File: src/rtl/dmem_arbiter.sv
// rtl/dmem_arbiter.sv - DataMemory arbiter between pipeline MEM stage and debug port
// The pipeline wins by default; the starve counter and lock mode guarantee debug access.

module dmem_arbiter #(
   parameter int ADDR_W       = 32,
   parameter int DATA_W       = 32,
   parameter int STARVE_LIMIT = 4,
   parameter int BURST_MAX    = 8
) (
   input  logic              clk,
   input  logic              rst,
   input  logic [ADDR_W-1:0] p_addr,
   input  logic [DATA_W-1:0] p_wdata,
   input  logic              p_mem_read,
   input  logic              p_mem_write,
   output logic [DATA_W-1:0] p_rdata,
   output logic              p_stall,
   input  logic              d_valid,
   input  logic              d_we,
   input  logic              d_lock,
   input  logic [ADDR_W-1:0] d_addr,
   input  logic [DATA_W-1:0] d_wdata,
   output logic              d_ready,
   output logic              d_rvalid,
   output logic [DATA_W-1:0] d_rdata,
   output logic [1:0]        owner,
   output logic [ADDR_W-1:0] mem_addr,
   output logic [DATA_W-1:0] mem_wdata,
   output logic              mem_read,
   output logic              mem_write,
   input  logic [DATA_W-1:0] mem_rdata
);

   localparam int SW = $clog2(STARVE_LIMIT + 1);
   localparam int BW = $clog2(BURST_MAX + 1);
   localparam logic [SW-1:0] STARVE_TOP = SW'(STARVE_LIMIT);
   localparam logic [BW-1:0] BURST_TOP  = BW'(BURST_MAX);

   typedef enum logic [1:0] {
      OWN_IDLE = 2'd0,
      OWN_PIPE = 2'd1,
      OWN_DBG  = 2'd2
   } owner_e;

   owner_e            owner_q, owner_d;
   logic [SW-1:0]     starve_q, starve_d;
   logic [BW-1:0]     burst_q, burst_d;
   logic              rvalid_q, rvalid_d;
   logic [DATA_W-1:0] rdata_q, rdata_d;

   logic p_req;
   logic grant_d;
   logic d_go;
   logic p_go;

   always_comb begin
      p_req   = p_mem_read | p_mem_write;
      grant_d = d_valid & (~p_req
                           | (starve_q >= STARVE_TOP)
                           | ((owner_q == OWN_DBG) & d_lock & (burst_q < BURST_TOP)));
      // Reset blocks every memory side effect, whichever port is asking.
      d_go    = grant_d & ~rst;
      p_go    = p_req & ~grant_d & ~rst;
   end

   always_comb begin
      mem_addr  = d_go ? d_addr  : p_addr;
      mem_wdata = d_go ? d_wdata : p_wdata;
      mem_read  = d_go ? ~d_we : (p_go & p_mem_read);
      mem_write = d_go ?  d_we : (p_go & p_mem_write);
      d_ready   = d_go;
      p_stall   = d_go & p_req;
      p_rdata   = mem_rdata;
      d_rvalid  = rvalid_q;
      d_rdata   = rdata_q;
      owner     = owner_q;
   end

   always_comb begin
      owner_d = OWN_IDLE;
      if (grant_d)
         owner_d = OWN_DBG;
      else if (p_req)
         owner_d = OWN_PIPE;

      starve_d = '0;
      if (d_valid && !grant_d)
         starve_d = (starve_q == STARVE_TOP) ? starve_q : starve_q + 1'b1;

      // A saturated burst count only clears when D loses a cycle, so lock re-entry waits for zero.
      burst_d = '0;
      if (grant_d && d_lock)
         burst_d = (burst_q == BURST_TOP) ? burst_q : burst_q + 1'b1;

      rvalid_d = grant_d & ~d_we;
      rdata_d  = rvalid_d ? mem_rdata : rdata_q;
   end

   always_ff @(posedge clk) begin
      if (rst) begin
         owner_q  <= OWN_IDLE;
         starve_q <= '0;
         burst_q  <= '0;
         rvalid_q <= 1'b0;
         rdata_q  <= '0;
      end else begin
         owner_q  <= owner_d;
         starve_q <= starve_d;
         burst_q  <= burst_d;
         rvalid_q <= rvalid_d;
         rdata_q  <= rdata_d;
      end
   end

endmodule

File: config.mk
export PLATFORM = ihp-sg13g2
export DESIGN_NAME = dmem_arbiter
export DESIGN_NICKNAME = d
export VERILOG_FILES = /design/src/rtl/dmem_arbiter.sv
export SDC_FILE = /design/constraint.sdc
export NUM_CORES = 1
export LEC_CHECK = 0
export BUFFER_PORTS_ARGS = -buffer_cell sg13g2_buf_1
export CELL_PAD_IN_SITES_DETAIL_PLACEMENT = 0
export CELL_PAD_IN_SITES_GLOBAL_PLACEMENT = 1
export CORE_MARGIN = 20
export CORE_UTILIZATION = 28
export DETAILED_ROUTE_END_ITERATION = 16
export GPL_TIMING_DRIVEN = 0
export HOLD_SLACK_MARGIN = 0.15
export PLACE_DENSITY = 0.8
export SYNTH_ARGS = -nofsm -noshare
export SYNTH_HDL_FRONTEND = slang
export SYNTH_SLANG_ARGS = --single-unit
File: constraint.sdc
create_clock -name clk -period 1.25 [get_ports clk]
set_input_delay 0.0625 -clock clk [delete_from_list [all_inputs] [get_ports clk]]
set_output_delay 0.0625 -clock clk [all_outputs]
set_load 0.03 [all_outputs]
File: ihp-sg13g2_excerpts/config.mk
# Some lines of ihp-sg13g2/config.mk
# The design's config.mk overrides what is set with ?=.
export DONT_USE_CELLS += \
sg13g2_lgcp_1 \
sg13g2_sighold \
sg13g2_slgcp_1 \
sg13g2_dfrbp_2
export IO_PLACER_V ?= Metal2
export IO_PLACER_H ?= Metal3
export CORE_MARGIN ?= 17.5
export PLACE_DENSITY ?= 0.65
export MIN_ROUTING_LAYER    ?= Metal2
export MAX_ROUTING_LAYER    ?= Metal5
File: ihp-sg13g2_excerpts/tech.lef
# Some lines of ihp-sg13g2/lef/sg13g2_tech.lef
LAYER Metal2
  TYPE ROUTING ;
  DIRECTION VERTICAL ;
  PITCH 0.48 ;
  WIDTH 0.20 ;
END Metal2
LAYER Metal3
  TYPE ROUTING ;
  DIRECTION HORIZONTAL ;
  PITCH 0.42 ;
  WIDTH 0.20 ;
END Metal3
LAYER Metal4
  TYPE ROUTING ;
  DIRECTION VERTICAL ;
  PITCH 0.48 ;
  WIDTH 0.20 ;
END Metal4
LAYER Metal5
  TYPE ROUTING ;
  DIRECTION HORIZONTAL ;
  PITCH 0.42 ;
  WIDTH 0.20 ;
END Metal5
# Some lines of ihp-sg13g2/lef/sg13g2_stdcell.lef
SITE CoreSite
  CLASS CORE ;
  SIZE 0.48 BY 3.78 ;
END CoreSite
File: ihp-sg13g2_excerpts/setRC.tcl
# Some lines of ihp-sg13g2/setRC.tcl
# Resistance in kohm and capacitance in pF, per um of wire. Final timing uses extracted values instead.
set_layer_rc -layer Metal2 -resistance 2.53519E-03 -capacitance 1.69121E-04
set_layer_rc -layer Metal3 -resistance 1.54329E-03 -capacitance 1.82832E-04
set_layer_rc -layer Metal4 -resistance 6.31424E-04 -capacitance 1.66454E-04
set_layer_rc -layer Metal5 -resistance 6.84051E-04 -capacitance 8.57431E-05
set_wire_rc -signal -resistance 2.07259E-03 -capacitance 1.73072E-04
set_wire_rc -clock -resistance 2.48603E-03 -capacitance 1.44812E-04
File: ihp-sg13g2_excerpts/cells.lib
/* Excerpt of the cell library that the flow read, with its values unchanged. Cells: for some kinds
   of gate, the type with the most instances after synthesis of the first run. Some cells of the
   worst setup path after synthesis of the first run are included. Some of that path's arcs have
   their delay table, with only the index points near the path's slews and loads. Of an arc's
   conditions, only those that set its delay on the path are kept. The other tables are samples, cut
   to their first index points. Everything else is left out. */
/* ihp-sg13g2/lib/sg13g2_stdcell_typ_1p20V_25C.lib */
library (sg13g2_stdcell_typ_1p20V_25C) {
  delay_model : table_lookup;
  capacitive_load_unit (1,pf);
  leakage_power_unit : "1pW";
  time_unit : "1ns";
  voltage_unit : "1V";
  nom_temperature : 25;
  nom_voltage : 1.2;
  operating_conditions (sg13g2_stdcell_typ_1p20V_25C) {
    process : 1;
    temperature : 25;
    voltage : 1.2;
  }
  lu_table_template (TIMING_DELAY_7x7ds1) {
    variable_1 : input_net_transition;
    variable_2 : total_output_net_capacitance;
  }
  power_lut_template (passive_POWER_7x1ds1) {
    variable_1 : input_transition_time;
  }
  cell (sg13g2_a221oi_1) {
    area : 14.5152;
    pin (Y) {
      direction : "output";
      function : "!((A1*A2)+(B1*B2)+C1)";
      max_capacitance : 0.3;
      timing () {
        related_pin : "B2";
        timing_sense : negative_unate;
        timing_type : combinational;
        when : "(A1 * !A2 * B1 * !C1)";
        cell_rise (TIMING_DELAY_7x7ds1) {
          index_1 ("0.0186, 0.0966");
          index_2 ("0.001, 0.0234");
          values ( \
            "0.107336, 0.3069", \
            "0.136267, 0.33759" \
          );
        }
      }
    }
    pin (A1) {
      direction : "input";
      capacitance : 0.00296655;
    }
    pin (A2) {
      direction : "input";
      capacitance : 0.00300247;
    }
    pin (B1) {
      direction : "input";
      capacitance : 0.00292453;
    }
    pin (B2) {
      direction : "input";
      capacitance : 0.00302059;
    }
    pin (C1) {
      direction : "input";
      capacitance : 0.0028559;
    }
  }
  cell (sg13g2_and3_1) {
    area : 12.7008;
    cell_leakage_power : 146.662;
    pin (X) {
      direction : "output";
      function : "(A*B*C)";
      max_capacitance : 0.3;
    }
    pin (A) {
      direction : "input";
      capacitance : 0.00253572;
    }
    pin (B) {
      direction : "input";
      capacitance : 0.00251441;
    }
    pin (C) {
      direction : "input";
      capacitance : 0.00252248;
    }
  }
  cell (sg13g2_buf_1) {
    area : 7.2576;
    cell_leakage_power : 110.317;
    pin (X) {
      direction : "output";
      function : "A";
      max_capacitance : 0.3;
    }
    pin (A) {
      direction : "input";
      capacitance : 0.00226339;
    }
  }
  cell (sg13g2_buf_8) {
    area : 23.5872;
    pin (X) {
      direction : "output";
      function : "A";
      max_capacitance : 2.4;
      timing () {
        related_pin : "A";
        timing_sense : positive_unate;
        timing_type : combinational;
        cell_fall (TIMING_DELAY_7x7ds1) {
          index_1 ("0.0186, 0.0966");
          index_2 ("0.001, 0.1872, 0.312");
          values ( \
            "0.0630408, 0.128584, 0.164302", \
            "0.100198, 0.166951, 0.202729" \
          );
        }
      }
    }
    pin (A) {
      direction : "input";
      capacitance : 0.00856578;
    }
  }
  cell (sg13g2_dfrbpq_1) {
    area : 48.9888;
    cell_leakage_power : 510.516;
    pin (Q) {
      direction : "output";
      function : "IQ";
      max_capacitance : 0.3;
    }
    pin (CLK) {
      direction : "input";
      capacitance : 0.00276968;
      internal_power () {
        rise_power (passive_POWER_7x1ds1) {
          index_1 ("0.0186, 0.0966");
          values ( \
            "0.0110468, 0.0106605" \
          );
        }
      }
    }
    pin (D) {
      direction : "input";
      capacitance : 0.00141962;
    }
    pin (RESET_B) {
      direction : "input";
      capacitance : 0.00508666;
    }
    ff (IQ,IQN) {
      clear : "RESET_B'";
      clocked_on : "CLK";
      next_state : "D";
    }
  }
  cell (sg13g2_mux2_1) {
    area : 18.144;
    cell_leakage_power : 246.339;
    pin (X) {
      direction : "output";
      function : "(!S*A0)+(S*A1)";
      max_capacitance : 0.3;
      timing () {
        related_pin : "S";
        timing_sense : negative_unate;
        timing_type : combinational;
        when : "(A0 * !A1)";
        cell_rise (TIMING_DELAY_7x7ds1) {
          index_1 ("0.0186, 0.0966");
          index_2 ("0.0234, 0.039, 0.0648");
          values ( \
            "0.184804, 0.228487, 0.300162", \
            "0.218209, 0.261906, 0.333675" \
          );
        }
      }
    }
    pin (A0) {
      direction : "input";
      capacitance : 0.00278055;
    }
    pin (A1) {
      direction : "input";
      capacitance : 0.00288461;
    }
    pin (S) {
      direction : "input";
      capacitance : 0.00505031;
    }
  }
  cell (sg13g2_nor2b_1) {
    area : 9.072;
    cell_leakage_power : 130.258;
    pin (Y) {
      direction : "output";
      function : "!(A+!B_N)";
      max_capacitance : 0.3;
      timing () {
        related_pin : "B_N";
        timing_sense : positive_unate;
        timing_type : combinational;
        cell_fall (TIMING_DELAY_7x7ds1) {
          index_1 ("0.0966, 0.174");
          index_2 ("0.001, 0.0234, 0.039");
          values ( \
            "0.0923238, 0.147495, 0.182569", \
            "0.113054, 0.169206, 0.204346" \
          );
        }
      }
    }
    pin (A) {
      direction : "input";
      capacitance : 0.00292348;
    }
    pin (B_N) {
      direction : "input";
      capacitance : 0.00226593;
    }
  }
}
Cells and area after synthesis of the first run, for the excerpt's cell types
{"cell": "mux2_1", "n": 96, "area_um2": 1741.8}
{"cell": "nor2b_1", "n": 67, "area_um2": 607.8}
{"cell": "dfrbpq_1", "n": 42, "area_um2": 2057.5}
{"cell": "buf_1", "n": 40, "area_um2": 290.3}
{"cell": "buf_8", "n": 5, "area_um2": 117.9}
{"cell": "and3_1", "n": 4, "area_um2": 50.8}
{"cell": "a221oi_1", "n": 1, "area_um2": 14.5}
{"cell": "types not in the excerpt (15)", "n": 39, "area_um2": 393.7}
{"cell": "all cells", "n": 294, "area_um2": 5274.5}

Cell delays on the worst setup path before layout of the first run
No wires, ideal clock.
{"block": "synth_launch", "path_type": "reg-to-output", "launch_clk_at_ns": 0.0000}
{"cell": "dfrbpq_1", "arc": "CLK to Q", "edge_in_out": "rise to fall", "input_slew_ns": 0.0000, "fanout": 2, "load_cap_pF": 0.0322, "arc_delay_ns": 0.2197, "t_out_ns": 0.2197}
{"cell": "nor2b_1", "arc": "B_N to Y", "edge_in_out": "fall to fall", "input_slew_ns": 0.1050, "fanout": 2, "load_cap_pF": 0.0060, "arc_delay_ns": 0.1068, "t_out_ns": 0.3265}
{"cell": "a221oi_1", "arc": "B2 to Y", "edge_in_out": "fall to rise", "input_slew_ns": 0.0346, "fanout": 5, "load_cap_pF": 0.0170, "arc_delay_ns": 0.2559, "t_out_ns": 0.5824}
{"cell": "nor2_1", "arc": "B to Y", "edge_in_out": "rise to fall", "input_slew_ns": 0.2778, "fanout": 1, "load_cap_pF": 0.0036, "arc_delay_ns": 0.0782, "t_out_ns": 0.6606}
{"cell": "buf_4", "arc": "A to X", "edge_in_out": "fall to fall", "input_slew_ns": 0.0603, "fanout": 6, "load_cap_pF": 0.0262, "arc_delay_ns": 0.1000, "t_out_ns": 0.7606}
{"cell": "buf_8", "arc": "A to X", "edge_in_out": "fall to fall", "input_slew_ns": 0.0359, "fanout": 10, "load_cap_pF": 0.0535, "arc_delay_ns": 0.0898, "t_out_ns": 0.8505}
{"cell": "buf_8", "arc": "A to X", "edge_in_out": "fall to fall", "input_slew_ns": 0.0358, "fanout": 10, "load_cap_pF": 0.0649, "arc_delay_ns": 0.0938, "t_out_ns": 0.9443}
{"cell": "mux2_1", "arc": "S to X", "edge_in_out": "fall to rise", "input_slew_ns": 0.0400, "fanout": 1, "load_cap_pF": 0.0300, "arc_delay_ns": 0.2124, "t_out_ns": 1.1567}
{"block": "synth_path_end", "t_arrival_ns": 1.1567, "t_required_ns": 1.1875, "path_slack_ns": 0.0308}

==> results of run 1 <==
state kept, by name, indices dropped and copies added (netlist names):
name      count
starve_q      3
burst_q       4
d_rdata      32
owner         2
d_rvalid      1
worst max path at each step:
stage | from | endpoint | slack [ps] | depth (start not counted)
2_1_floorplan | owner[1]$_SDFF_PP0_ | mem_wdata[4] | 30 | 7
6_report | owner[1]$_SDFF_PP0_ | mem_wdata[6] | -150 | 10
4_1_cts | owner[1]$_SDFF_PP0_ | mem_wdata[6] | -190 | 10
5_1_grt | owner[1]$_SDFF_PP0_ | mem_wdata[6] | -260 | 10
3_3_place_gp | d_lock | d_rdata[12]$_SDFFE_PP0P_ | -80 | 6
3_5_place_dp | d_lock | mem_wdata[6] | -500 | 11
layout make-up:
cell class | count | area [um^2] | area share (%)
clock buffers | 9 | 131 | 1.33
multi-input cells | 197 | 2710 | 27.6
repair buffers | 375 | 4060 | 41.3
clock inverters | 6 | 32.7 | 0.332
flip-flops and latches | 42 | 2060 | 21.0
inverters | 3 | 16.3 | 0.166
tie cells | 42 | 305 | 3.10
plain buffers | 49 | 515 | 5.24
per-layer routing:
| metal | vias to the layer above | share of wire [%] | GRT usage, % |
|---|---|---|---|
| Metal1 | 1806 | - | - |
| Metal2 | 1516 | 55 | 22.1 |
| Metal3 | 38 | 43 | 13.3 |
| Metal4 | 0 | 1.3 | 0 |
| Metal5 | - | 0 | 0 |
cell usage after synthesis:
master	instances
mux2_1	96
nor2b_1	67
dfrbpq_1	42
buf_1	40
nor2_1	9
buf_4	6
buf_8	5
and3_1	4
a21oi_1	3
inv_1	3
nand2_1	3
xnor2_1	3
a21o_1	2
nand2b_1	2
nor3_1	2
a221oi_1	1
and4_1	1
nand3_1	1
nor3_2	1
o21ai_1	1
tiehi	1
xor2_1	1
cells in the final DEF (no fill, tap or decap), types with 7 or more instances in the layout:
| master | instances |
|---|---|
| buf_4 | 70 |
| inv_1 | 9 |
| buf_1 | 287 |
| buf_16 | 9 |
| mux2_1 | 96 |
| dlygate4sd3_1 | 39 |
| buf_8 | 21 |
| dfrbpq_1 | 41 |
| buf_2 | 7 |
| nor2b_1 | 66 |
| nor2_1 | 9 |
| tiehi | 42 |
metrics by stage:
| step | setup TNS, ps | cell area [um^2] | util (%) | setup slack (ps) | hold WS [ps] |
|---|---|---|---|---|---|
| after floorplan | 0 | 5570 | - | 30.8 | 129 |
| after global placement | -2520 | 7750 | 42.8 | -83.8 | 263 |
| after detailed placement | -20770 | 7870 | 43.5 | -497 | 269 |
| after CTS | -8450 | 9540 | 52.7 | -192 | 173 |
| after global routing | -15480 | 9820 | 54.3 | -262 | 188 |
| final | -6890 | 9820 | 54.3 | -151 | 185 |
what timing repair did:
item / 4_1_cts / 5_1_grt
endpoints found under the setup margin: 100 / 95
hold endpoints to repair: 39 / 0
pin swaps: 3 / 1
gates resized for setup: 169 / 26
setup buffers: 11 / 8
hold buffers: 39 / 0
worst max-delay path, cell delays in order, from the launching register on:
cell      delay (ps)
dfrbpq_1         190
nor2b_2          110
a221oi_1          80
nor2_1            80
buf_4            120
buf_8             80
buf_16            70
buf_16            60
buf_16            60
mux2_1           170
buf_8             90
logic make-up after synthesis:
kind of cell,synth area share (%)
AND/OR/NAND/NOR,15.6
buffers and inverters,9.70
other,0.138
flip-flops,39.0
multiplexers,33.0
XOR/XNOR,1.10
AO/OA/AOI/OAI,1.44
power by group:
part	total (mW)	internal [mW]	switching, mW
clock network	0.613	0.279	0.333
registers	1.86	1.85	0.00916
logic	0.996	0.522	0.474
total	3.47	2.65	0.816
==> impl_metrics.toml, run 1 <==
[sta]
finalCritPeriodShare_pct = 112
setup_viol = 67
finalHoldViolCount = 0
fin_skew_ps = 3.11
worst_slew_pin_slew_ps = 233
fmax_mhz = 714
drv_slew = 0
maxSlewHeadroom_pct = 90.7
drv_fanout = 0
rsz0062_at_grt = "true"
fin_crit_ps = 1400
setup_ws_ps = -151

[drt]
viasPerCell = 4.65
remaining_drc_errors = 0
drt_iter0_markers = 140
num_vias = 3360
wl_metal2_mm = 11.6
wl_metal3_mm = 9.10
routedWlPerCell_um = 29.0
wl_mm = 20.9
dr.pass1.iters = 4
wl_metal4_um = 264
antenna_left = 0

[clock_tree]
clock_path_buffers = 2
clock_sinks = 42
clock_latency_ps = 230
clk_pin_slew_ps = 50
root_buffer = "buf_4"
cts_tree = "done"
cts_made_buffers = 9
htree_levels = 3

[floorplanning]
start_util_pct = 29.1
num_rows = 35
die_area_mm2 = 0.0314
core_mm2 = 0.0181
die_w_um = 177
io_pins = 302
tap_cells = 0
die-height_um = 177

[critical_path]
r2r_start = "owner[1]$_SDFF_PP0_"
rrSetupSlack_ps = -10
cp-start-kind = "register"
critPathMaxFanout = 6
arrival_ps = 1340
r2r_cells = 8
criticalPathCategory = "reg -> out"
rr_endpoint = "d_rdata[7]$_SDFFE_PP0P_"
crit_path_end_kind = "output pin"
cp.required_ps = 1190

[yosys]
ys_ff_latch = 42
synth_largest_area_cell = "dfrbpq_1"
synth_cell_types = 22
syn_area_mm2 = 0.00527
synth.area.top_cells = "dfrbpq_1, mux2_1, nor2b_1"
ys.warnings.count = 1
syn_avg_cell_area_um2 = 17.9
syn-instance-count = 294
synth-seq-area-share_pct = 39.0
synth_top_area_share_pct = 39.0

[power]
power_mw = 3.47
ir_drop_mv = 3.61
power_leakage_nw = 606
power_density_mw_per_mm2 = 353

[placed_design]
hpwl_mm = 17.2
gp_congestion = 0.718
io_buffers = 300
placed_cells = 652

[worst_hold_path]
hp-class = "in -> reg"
worstHoldStart = "p_mem_write"
holdPathEnd = "starve_q[1]$_SDFFE_PP0N_"
worstHoldPathCells = 5

[job]
drv_cap = 0

[global_routing]
grt_max_degree = 9
grt-ovfl-total = 0
antenna_found_initial = 0
grt_pass1_vias = 3591
grt_first_pass_wirelength_mm = 29.2
grt_usage_pct = 8.59

[layout]
syn_to_final_growth_pct = 86.3
finalNetCount = 886
fill_cells = 993
layout-drive-gt1-share_pct = 15.4
finalNonFillerCells = 723
antenna_cells = 0

[outcome]
status = "finished, violations left"
violations = "setup timing"
No activity file was read; power rests on OpenSTA's default activity.
==> run 2, diff against run 1 <==
==> constraint.sdc (replaced) <==
create_clock -name clk -period 1.25 [get_ports clk]
set_input_delay 0.0625 -clock clk [delete_from_list [all_inputs] [get_ports clk]]
set_output_delay 0.0625 -clock clk [all_outputs]
set_load 0.01 [all_outputs]
==> run 2 against run 1 <==
Net effect:
- the run still ends with setup timing unresolved
- routed wire length down 1.6%
- final cell count shrank 0.28%
- register-to-register slack barely moved
- worst hold slack worse by 4.4 ps
- total power down 7.3%
- first-iteration DRC count shrank 7.9%
- critical endpoint is now mem_wdata[7]
- largest power group unchanged
- highest routed layer is now Metal5
==> impl_metrics.toml, run 2 (synthesis results as in run 1) <==
[layout]
antenna_cells = 0
final_cell_mix = "buf_1, mux2_1, nor2b_1"
layout-drive-gt1-share_pct = 14.0
finalNetCount = 884
finalNonFillerCells = 721
multi_input_area_mm2 = 0.00271
syn_to_final_growth_pct = 75.4
fill_cells = 1049
final-seq-area_mm2 = 0.00206
largest_register_ff_count = 32
final_common_cell = "buf_1"
fin_util_pct = 51.1

[floorplanning]
die-height_um = 177
num_rows = 35
die_w_um = 177
core_mm2 = 0.0181
tap_cells = 0
start_util_pct = 29.1
io_pins = 302
die_area_mm2 = 0.0314

[drt]
num_vias = 3337
wl_metal4_um = 268
drt_iter0_markers = 129
routedWlPerCell_um = 28.6
dr.pass1.iters = 4
antenna_left = 0
wl_mm = 20.6
remaining_drc_errors = 0
wl_metal2_mm = 11.4
top_layer_used = "Metal5"
viasPerCell = 4.63
wl_metal3_mm = 8.91

[clock_tree]
cts_tree = "done"
htree_levels = 3
clock_path_buffers = 2
clock_latency_ps = 230
cts_made_buffers = 9
clk_pin_slew_ps = 50
root_buffer = "buf_4"
clock_sinks = 42

[placed_design]
hpwl_mm = 17.2
placed_cells = 652
gp_congestion = 0.718
io_buffers = 300

[critical_path]
arrival_ps = 1330
startpoint = "owner[1]$_SDFF_PP0_"
worstPathCellList = "nor2b_2 -> a221oi_1 -> nor2_1 -> buf_4 -> buf_8 -> buf_16 -> buf_16 -> buf_16 -> mux2_1 -> buf_2"
crit_path_end_kind = "output pin"
r2r_start = "owner[1]$_SDFF_PP0_"
cp.required_ps = 1190
critPathBufInv = 6
crit_top_cell = "buf_16"
criticalPathCategory = "reg -> out"
cpPeakStageDelay_ps = 190
crit_family = "buffers and inverters"
slowest_stage = "dfrbpq_1"
cp-start-kind = "register"
critPathMaxFanout = 6

[worst_hold_path]
hp-class = "in -> reg"
worstHoldStart = "p_mem_write"

[power]
ir_drop_mv = 3.60
power_leakage_nw = 620
power_mw = 3.21
power_density_mw_per_mm2 = 347

[job]
drv_cap = 0

[global_routing]
antenna_found_initial = 0
grt_first_pass_wirelength_mm = 28.5
grt_pass1_vias = 3553
grt_usage_pct = 8.37
grt-ovfl-total = 0
grt_max_degree = 9

[sta]
rsz0062_at_grt = "true"
fmax_mhz = 716
drv_slew = 0
finalHoldViolCount = 0
maxSlewHeadroom_pct = 90.8
fin_crit_ps = 1400
drv_fanout = 0
fin_skew_ps = 3.24
setup_viol = 63
finalCritPeriodShare_pct = 112
setup_ws_ps = -147
worst_slew_pin_slew_ps = 231

[outcome]
status = "finished, violations left"
violations = "setup timing"
## run 2: cell count changes in the layout (fill, tap and decap cells not counted), sizes merged
cell,change
buf,-2
## run 2: routing by layer
metal | GRT usage, % | up-vias
Metal4 | 0 | 2
Metal1 | - | 1803
Metal3 | 13.2 | 42
Metal2 | 21.2 | 1490
Metal5 | 0 | -
## run 2: final cells by class
class | count | area share, %
Timing Repair Buffer | 372 | 37.6
Multi-Input combinational cell | 197 | 29.3
Sequential cell | 42 | 22.3
Buffer | 50 | 5.63
Tie cell | 42 | 3.29
Clock buffer | 9 | 1.41
Clock inverter | 6 | 0.353
Inverter | 3 | 0.177
## run 2: metrics by stage
step | hold slack (ps) | worst slack, ps | setup TNS, ps | instance area (um^2)
2_1_floorplan | 129 | 128 | 0 | 5570
4_1_cts | 173 | -180 | -8070 | 9090
3_5_place_dp | 269 | -451 | -18230 | 7870
5_1_grt | 188 | -259 | -15110 | 9250
3_3_place_gp | 263 | -83.8 | -2350 | 7750
6_report | 180 | -147 | -6410 | 9250
## run 2: worst paths after layout
path / to / depth (start not counted) / slack [ps]
worst min register to register: starve_q[2]$_SDFFE_PP0N_ / 1 / 300
worst max-delay path: mem_wdata[7] / 10 / -150
worst max register to register: d_rdata[7]$_SDFFE_PP0P_ / 8 / -10
worst min-delay path: starve_q[1]$_SDFFE_PP0N_ / 5 / 180
## run 2: timing repair
item                                    in CTS  in global routing
resized for setup                           82                 27
pin swaps                                    3                  2
endpoints found under the hold margin       39                  0
endpoints found under the setup margin     100                 94
hold buffers                                39                  0
setup buffers                               11                  5
## run 2: power by group
part | switching, mW | internal (mW) | total, mW
combinational | 0.305 | 0.436 | 0.741
sequential | 0.00919 | 1.85 | 1.86
clock | 0.335 | 0.279 | 0.615
## run 2: worst register-to-register path, stage delays in order, from the launching register on
cell	delay [ps]
dfrbpq_1	190
nor2b_2	110
a221oi_1	90
buf_1	130
nor3_2	140
buf_8	120
buf_8	70
buf_4	120
mux2_1	170
==> run 3, diff against run 2 <==
--- a/config.mk
+++ b/config.mk
@@ -14,6 +14,7 @@
 export GPL_TIMING_DRIVEN = 0
 export HOLD_SLACK_MARGIN = 0.15
 export PLACE_DENSITY = 0.8
+export SETUP_SLACK_MARGIN = 0.15
 export SYNTH_ARGS = -nofsm -noshare
 export SYNTH_HDL_FRONTEND = slang
 export SYNTH_SLANG_ARGS = --single-unit
==> run 3 against run 2 <==
Net effect:
- the flow still finishes with violations (setup timing)
- non-clock buffer count up 10
- sequential share of layout area down 0.86 points
- combinational power up 5.7%
- via count up 0.81%
- core utilization up 2.1 points
- global-route usage up 0.15 points
- final area up 4.1%
- sequential power about the same
- clock power down 3%
==> impl_metrics.toml, run 3 (synthesis results as in run 1) <==
[clock_tree]
cts_made_buffers = 9
root_buffer = "buf_4"
clock_sinks = 42
clock_path_buffers = 2
cts_tree = "done"
clk_pin_slew_ps = 50
clock_latency_ps = 240
htree_levels = 3

[critical_path]
r2r_start = "owner[1]$_SDFF_PP0_"
cp-start-kind = "register"
rr_endpoint = "d_rdata[17]$_SDFFE_PP0P_"
crit_path_end_kind = "register"
rrSetupSlack_ps = -180
cpPeakStageDelay_ps = 190
slowest_stage = "dfrbpq_2"
crit_top_cell = "buf_16"
criticalPathCategory = "reg -> reg"
critPathMaxFanout = 8
r2r_cells = 13
arrival_ps = 1540
worstPathCellList = "nor2b_2 -> a221oi_1 -> buf_1 -> buf_1 -> buf_1 -> buf_2 -> nor3_2 -> buf_8 -> buf_16 -> buf_16 -> buf_16 -> buf_16 -> mux2_1"
cp.required_ps = 1370

[outcome]
violations = "setup timing"
status = "finished, violations left"

[placed_design]
pre_cts_ws_ps = -440
io_buffers = 300
hpwl_mm = 17.3
gp_congestion = 0.726

[drt]
num_vias = 3364
drt_iter0_markers = 163
routedWlPerCell_um = 28.2
wl_mm = 20.6
antenna_left = 0
viasPerCell = 4.60
dr.pass1.iters = 4
remaining_drc_errors = 0

[floorplanning]
core_mm2 = 0.0181
start_util_pct = 29.1
die_area_mm2 = 0.0314
io_pins = 302
die_w_um = 177
tap_cells = 0
die-height_um = 177
num_rows = 35

[sta]
whs_ps = 173
maxSlewHeadroom_pct = 90.9
setup_viol = 98
setup_ws_ps = -176
worst_slew_pin_slew_ps = 228
fin_crit_ps = 1430
fmax_mhz = 701
finalHoldViolCount = 0
drv_fanout = 0
fin_skew_ps = 5.64
tns_ps = -11470
finalCritPeriodShare_pct = 114
drv_slew = 0
rsz0062_at_grt = "true"

[layout]
fill_cells = 1043
finalNetCount = 894
fin_util_pct = 53.2
syn_to_final_growth_pct = 82.6
final_cell_mix = "buf_1, mux2_1, buf_2"
largest_register_ff_count = 32
layout-drive-gt1-share_pct = 15.6
final_common_cell = "buf_1"
antenna_cells = 0

[global_routing]
grt_pass1_vias = 3573
grt_usage_pct = 8.51
grt-ovfl-total = 0
grt_first_pass_wirelength_mm = 28.8
grt_max_degree = 9
antenna_found_initial = 0

[power]
power_mw = 3.24
power_density_mw_per_mm2 = 336
ir_drop_mv = 3.07
power_leakage_nw = 605

[worst_hold_path]
hp-class = "in -> reg"
worstHoldPathCells = 5
holdPathEnd = "starve_q[0]$_SDFFE_PP0N_"
worstHoldStart = "d_valid"

[job]
drv_cap = 0
==> run 3: area by class of cell <==
| cell class | instances | area [um^2] | area share, % |
|---|---|---|---|
| inverters | 3 | 16.3 | 0.170 |
| plain buffers | 51 | 628 | 6.52 |
| clock buffers | 9 | 131 | 1.36 |
| repair buffers | 381 | 3750 | 38.9 |
| clock inverters | 6 | 32.7 | 0.339 |
| multi-input cells | 197 | 2710 | 28.1 |
| flip-flops and latches | 42 | 2060 | 21.4 |
| tie cells | 42 | 305 | 3.16 |
==> run 3: what timing repair did <==
item,in CTS,in global routing
pin swaps,3,2
setup endpoints to repair,103,104
endpoints found under the hold margin,39,0
setup buffers,19,7
gates resized for setup,122,8
hold buffers,38,0
==> run 3: worst max path at each step <==
stage               depth (start not counted)                start  slack (ps)                  endpoint
floorplan                                   5  owner[1]$_SDFF_PP0_         140  d_rdata[10]$_SDFFE_PP0P_
global placement                            6               d_lock         -60  d_rdata[21]$_SDFFE_PP0P_
detailed placement                         11               d_lock        -440              mem_wdata[7]
CTS                                        10  owner[1]$_SDFF_PP0_        -180              mem_wdata[7]
global route                               10  owner[1]$_SDFF_PP0_        -250                  mem_read
finish                                     13  owner[1]$_SDFF_PP0_        -180  d_rdata[17]$_SDFFE_PP0P_
==> run 3: worst max-delay path, delay by kind of cell (launching register included) <==
kind / cells / cell delay, ps
AOI/OAI and AO/OA: 1 / 80
buffers and inverters: 9 / 680
DFF: 1 / 190
muxes: 1 / 150
and+or+nand+nor: 2 / 210
==> run 3: per-stage QoR <==
stage                     cells  cell area [um^2]
after CTS                   724              9530
after global routing        731              9630
final                       731              9630
after global placement      635              7750
after floorplan             335              5580
after detailed placement    652              7880
==> run 3: power breakdown <==
part / total [mW] / internal [mW] / switching (mW)
combinational: 0.783 / 0.470 / 0.313
sequential: 1.86 / 1.85 / 0.00869
clock: 0.598 / 0.279 / 0.319
total: 3.24 / 2.60 / 0.640
==> run 3: per-layer routing <==
layer	up-vias	wire length, um	global-route usage [%]
Metal1	1823	-	-
Metal4	0	252	0
Metal3	40	9280	13.6
Metal5	-	0	0
Metal2	1501	11100	21.3
